<file path="config.mk">
export PLATFORM = ihp-sg13g2
export DESIGN_NAME = conv3x3_mac_pipe
export DESIGN_NICKNAME = d
export VERILOG_FILES = /design/src/rtl/conv_pkg.sv /design/src/rtl/conv_round_clamp.sv /design/src/rtl/conv3x3_mac_pipe.sv
export SDC_FILE = /design/constraint.sdc
export NUM_CORES = 2
export LEC_CHECK = 0
export BUFFER_PORTS_ARGS = -buffer_cell sg13g2_buf_4
export CORE_MARGIN = 20
export CORE_UTILIZATION = 55
export CTS_BUF_LIST = sg13g2_buf_8
export DETAILED_ROUTE_END_ITERATION = 10
export GPL_TIMING_DRIVEN = 0
export PLACE_DENSITY = 0.71
export SETUP_SLACK_MARGIN = 0.15
export SLEW_MARGIN = 20
export SYNTH_ARGS = -nofsm -noshare
export SYNTH_HDL_FRONTEND = slang
export SYNTH_SLANG_ARGS = --single-unit
</file>
<file path="constraint.sdc">
create_clock -name clk -period 4.18 [get_ports clk]
set_input_delay 0.209 -clock clk [delete_from_list [all_inputs] [get_ports clk]]
set_output_delay 0.209 -clock clk [all_outputs]
set_load 0.005 [all_outputs]
</file>
<file path="src/rtl/conv_pkg.sv">
// conv_pkg: shared output modes, reset kernel and accumulator sizing for the 3x3 convolution MAC
package conv_pkg;
  localparam logic [1:0] MODE_CONV = 2'd0;
  localparam logic [1:0] MODE_ABS = 2'd1;
  localparam logic [1:0] MODE_PASS = 2'd2;
  localparam int DEFAULT_KERNEL [9] = '{0, -1, 0, -1, 5, -1, 0, -1, 0};
  function automatic int acc_w(input int dw, input int cw);
    return dw + cw + 5;
  endfunction
endpackage

</file>
<file path="src/rtl/conv_round_clamp.sv">
// conv_round_clamp: rounding right-shift of the window sum followed by mode-dependent clamp to pixel range
module conv_round_clamp import conv_pkg::*; #(
  parameter int DATA_WIDTH = 8,
  parameter int ACC_W = 21,
  parameter int SHIFT_W = 4
) (
  input logic signed [ACC_W-1:0] sum,
  input logic [SHIFT_W-1:0] shift,
  input logic [1:0] mode,
  input logic [DATA_WIDTH-1:0] centre,
  output logic [DATA_WIDTH-1:0] pixel,
  output logic sat
);
  localparam logic signed [ACC_W:0] MAXV = (ACC_W+1)'((1 << DATA_WIDTH) - 1);
  logic signed [ACC_W:0] rnd, val, mag;
  always_comb begin
    rnd = (shift == '0) ? '0 : (ACC_W+1)'(1) << (shift - 1'b1);
    val = ($signed({sum[ACC_W-1], sum}) + rnd) >>> shift;
    mag = (mode == MODE_ABS && val < 0) ? -val : val;
    sat = mode != MODE_PASS && (mag < 0 || mag > MAXV);
    pixel = mode == MODE_PASS ? centre : mag < 0 ? '0 : mag > MAXV ? MAXV[DATA_WIDTH-1:0] : mag[DATA_WIDTH-1:0];
  end
endmodule

</file>
<file path="src/rtl/conv3x3_mac_pipe.sv">
// conv3x3_mac_pipe: 3-stage programmable 3x3 convolution MAC with rounding, clamp modes and valid/ready stall
module conv3x3_mac_pipe import conv_pkg::*; #(
  parameter int DATA_WIDTH = 8,
  parameter int COEF_WIDTH = 8,
  parameter int SHIFT_W = 4
) (
  input logic clk,
  input logic rst,
  input logic [9*DATA_WIDTH-1:0] in_pixel,
  input logic in_valid,
  output logic in_ready,
  output logic [DATA_WIDTH-1:0] out_pixel,
  output logic out_sat,
  output logic out_valid,
  input logic out_ready,
  input logic coef_we,
  input logic [3:0] coef_addr,
  input logic signed [COEF_WIDTH-1:0] coef_data,
  input logic [SHIFT_W-1:0] norm_shift,
  input logic [1:0] mode
);
  localparam int PW = DATA_WIDTH + COEF_WIDTH + 1;
  localparam int AW = acc_w(DATA_WIDTH, COEF_WIDTH);
  logic signed [COEF_WIDTH-1:0] coef [9];
  logic signed [PW-1:0] prod [9];
  logic signed [PW-1:0] prod1 [9];
  logic signed [AW-1:0] sum, sum2;
  logic [DATA_WIDTH-1:0] centre1, centre2, pix3;
  logic [SHIFT_W-1:0] shift1, shift2;
  logic [1:0] mode1, mode2;
  logic v1, v2, sat3, en;
  assign en = !out_valid || out_ready;
  assign in_ready = en;
  always_comb begin
    sum = '0;
    for (int i = 0; i < 9; i++) begin
      prod[i] = $signed({{(PW-DATA_WIDTH){1'b0}}, in_pixel[i*DATA_WIDTH +: DATA_WIDTH]})
              * $signed({{(PW-COEF_WIDTH){coef[i][COEF_WIDTH-1]}}, coef[i]});
      sum = sum + {{(AW-PW){prod1[i][PW-1]}}, prod1[i]};
    end
  end
  conv_round_clamp #(.DATA_WIDTH(DATA_WIDTH), .ACC_W(AW), .SHIFT_W(SHIFT_W)) u_rc (
    .sum(sum2), .shift(shift2), .mode(mode2), .centre(centre2), .pixel(pix3), .sat(sat3)
  );
  // Coefficient writes bypass the stall enable; stage data only needs its valid bit reset.
  always_ff @(posedge clk) begin
    if (rst) begin
      for (int i = 0; i < 9; i++) coef[i] <= COEF_WIDTH'(DEFAULT_KERNEL[i]);
      {v1, v2, out_valid, out_sat} <= '0;
      out_pixel <= '0;
    end else begin
      for (int i = 0; i < 9; i++) if (coef_we && coef_addr == 4'(i)) coef[i] <= coef_data;
      if (en) begin
        v1 <= in_valid;
        prod1 <= prod;
        centre1 <= in_pixel[4*DATA_WIDTH +: DATA_WIDTH];
        shift1 <= norm_shift;
        mode1 <= mode;
        v2 <= v1;
        sum2 <= sum;
        centre2 <= centre1;
        shift2 <= shift1;
        mode2 <= mode1;
        out_valid <= v2;
        out_pixel <= pix3;
        out_sat <= sat3;
      end
    end
  end
endmodule

</file>
==> metrics.md <==
| Metric | Value |
|---|---|
| DP HPWL | `148000 microns` |
| CTS root buf | `buf_8` |
| Max-fanout violation count | `0` |
| I/O Buffers | `32` |
| Worst-Skew Late Latency | `0.33 ns` |
| Synthesized instance count | `6451` |
| Mean Syn Cell Area | `11.5 sq um` |
| Max Cap Viol | `0` |
| Critical path endpoint category | `flop` |
| Layout Utilization | `60.2%` |
| Clock skew | `0.0215 ns` |
| Worst Path Max Fanout | `8` |
| Max-slew headroom | `70.3%` |
| Status | `finished clean` |
| Post-synth cell types | `37` |
| Setup violators final | `0` |
| Most frequent cells in the layout | `1035 x nand2_1, 857 x buf_1, 828 x xnor2_1` |
| Drt total wl | `178000 microns` |
| Slew Viols, Final | `0` |
| Grt total ovfl | `0` |
| Layout area overhead | `7.82%` |
| Initial antenna violation count | `0` |
| RSZ-0062 raised after global routing | `no` |
| Count of final hold-check violations | `0` |
| Core region area | `133000 sq um` |
| Die Ht | `408 microns` |
| Peak VDD IR | `36.0 mV` |
| Pin count of the biggest net entering global routing | `9` |
| Global-route wire length before repair | `272000 microns` |
| Worst Path Required | `4.37 ns` |
| Metal3 routed WL | `79100 microns` |
| Design area | `80300 sq um` |
| TritonCTS clock tree | `built` |
| Power Density | `304 nW/um^2` |
| Wl on Metal2 | `88300 microns` |
| DR WL Metal4 | `10400 microns` |
| Worst Tran Pin Value | `0.744 ns` |
| Hold Buf Count CTS | `0` |
| Commonest non-fill, non-tap cell in the layout | `nand2_1` |
| Hold crit path type | `in2reg` |
| DR DRC count | `0` |
| Max H-tree Level | `3` |
| # IOs | `106` |
| ANT nets after route | `0` |
| Placement Cell Area | `78800 sq um` |
| CP peak stage delay | `0.19 ns` |
| Drt pass-1 iters | `5` |
| Vias in the first global route | `40.9k` |
| Die ar. | `166000 sq um` |
| Critical Path AT | `4.01 ns` |
| Hold Slack | `0.0716 ns` |
| Synth Cell Area | `74500 sq um` |
| Vias per cell | `6.15` |
| Ys flop type | `dfrbpq_1` |
| Setup CP Type | `reg2reg` |
| Clk pin slew, worst setup/hold paths | `0.03 ns` |
| Antenna diodes | `0` |
| Drt wl/cell | `25.1 microns` |
| Leakage | `3610 nW` |
| Gpl congestion | `0.500` |
| Final worst path period need | `3.82 ns` |
| Slowest-stage cell, CP | `nor3_1` |
| Initial core utilization | `55.8%` |
| FMAX | `0.262 GHz` |
| CTS sink cnt | `277` |
| Total GRT Usage | `13.6%` |
| TritonCTS buffer count | `46` |
| Tap cells | `0` |
| Design Power | `24.4 mW` |
| Die Wd | `408 microns` |
| CP startpoint kind | `flop` |
| Crit share post-route | `91.3%` |
| Share of cells above drive strength 1 | `4.10%` |
| Bufs on Longest Clock Path | `3` |
| Setup TNS | `0 ns` |
| Final #Nets | `7186` |
| Register bit total from synthesis | `277` |
| Drt initial violations | `2801` |
| CP most frequent cell | `buf_4` |
| Rows | `96` |
| Detailed-route via count | `43.7k` |
| Sequential area share after synthesis | `18.2%` |
| YS warnings | `1` |
per-layer routing:
metal	up-vias	share of wire [%]	GRT usage, %
Metal1	22300	-	-
Metal2	19700	50	32.9
Metal3	1613	44	22.1
Metal4	43	5.8	0.305
Metal5	-	0.24	0
worst paths after layout:
check | from | to | slack (ns) | cells after the start
worst min register to register | shift1[2] | shift2[2] | 0.29 | 2
worst min-delay path | in_valid | v1 | 0.07 | 3
worst max register to register | shift2[2] | out_pixel[2] | 0.36 | 33
worst max-delay path | shift2[2] | out_pixel[2] | 0.36 | 33
kinds of logic after synthesis:
family,share of synthesized area (%)
buf+inv,9.43
mux,3.59
other cells,0.00975
compound gates,19.7
xor+xnor,20.8
simple gates,28.3
flops,18.2
where the power goes:
group	internal [mW]	switching [mW]
clock	0.892	0.800
sequential	4.51	0.161
combinational	7.42	10.6
total	12.8	11.6
stage by stage:
stage          instances  worst slack (ns)
3_5_place_dp        7023            0.0121
6_report            7103             0.362
2_1_floorplan       6727             0.899
3_3_place_gp        6759             0.393
5_1_grt             7103             0.146
4_1_cts             7087             0.174
flip-flops by register name, indices dropped and copies added, names as in the netlist:
name and flops:
mode1 2, out_sat 1, sum2 21, out_valid 1, out_pixel 8, centre1 8
centre2 8, shift1 4, coef 72, shift2 4, v2 1, mode2 2
prod1 144, v1 1
critical path: cells and delay by family, from the launching register on:
kind,cells,cell delay [ns]
multiplexers,1,0.18
AND/OR/NAND/NOR,11,1.12
buffers and inverters,12,1.18
AO/OA/AOI/OAI,9,1.04
flip-flops,1,0.18
cell type report:
type | count | area (sq um)
multi-input cells | 5255 | 53900
fillers | 7877 | 53100
flip-flops and latches | 277 | 13600
plain buffers | 752 | 6120
repair buffers | 316 | 2560
tie cells | 277 | 2010
clock buffers | 50 | 1180
inverters | 166 | 904
clock inverters | 10 | 65.3
what timing repair did:
item                                    CTS  global route
setup buffers                             4            16
pin swaps                                 4            20
endpoints found under the setup margin    8            10
hold endpoints to repair                  0             0
resized for setup                         4             9
cell usage after synthesis, drive strengths merged, types with 45 or more instances:
| master | n | area, sq um |
|---|---|---|
| inv | 166 | 904 |
| a221oi | 56 | 813 |
| and2 | 201 | 1820 |
| nor2b | 118 | 1070 |
| o21ai | 775 | 7030 |
| xnor2 | 828 | 12000 |
| a22oi | 154 | 1670 |
| nand4 | 61 | 664 |
| buf | 752 | 6120 |
| nand3b | 45 | 572 |
| nand3 | 144 | 1310 |
| nor2 | 450 | 3270 |
| a21oi | 381 | 3510 |
| nand2b | 198 | 1800 |
| mux2 | 143 | 2590 |
| a21o | 127 | 1610 |
| nor3 | 104 | 994 |
| or2 | 119 | 1080 |
| dfrbpq | 277 | 13600 |
| xor2 | 241 | 3500 |
| nand2 | 1039 | 7550 |
(Power assumes the default switching activity.)
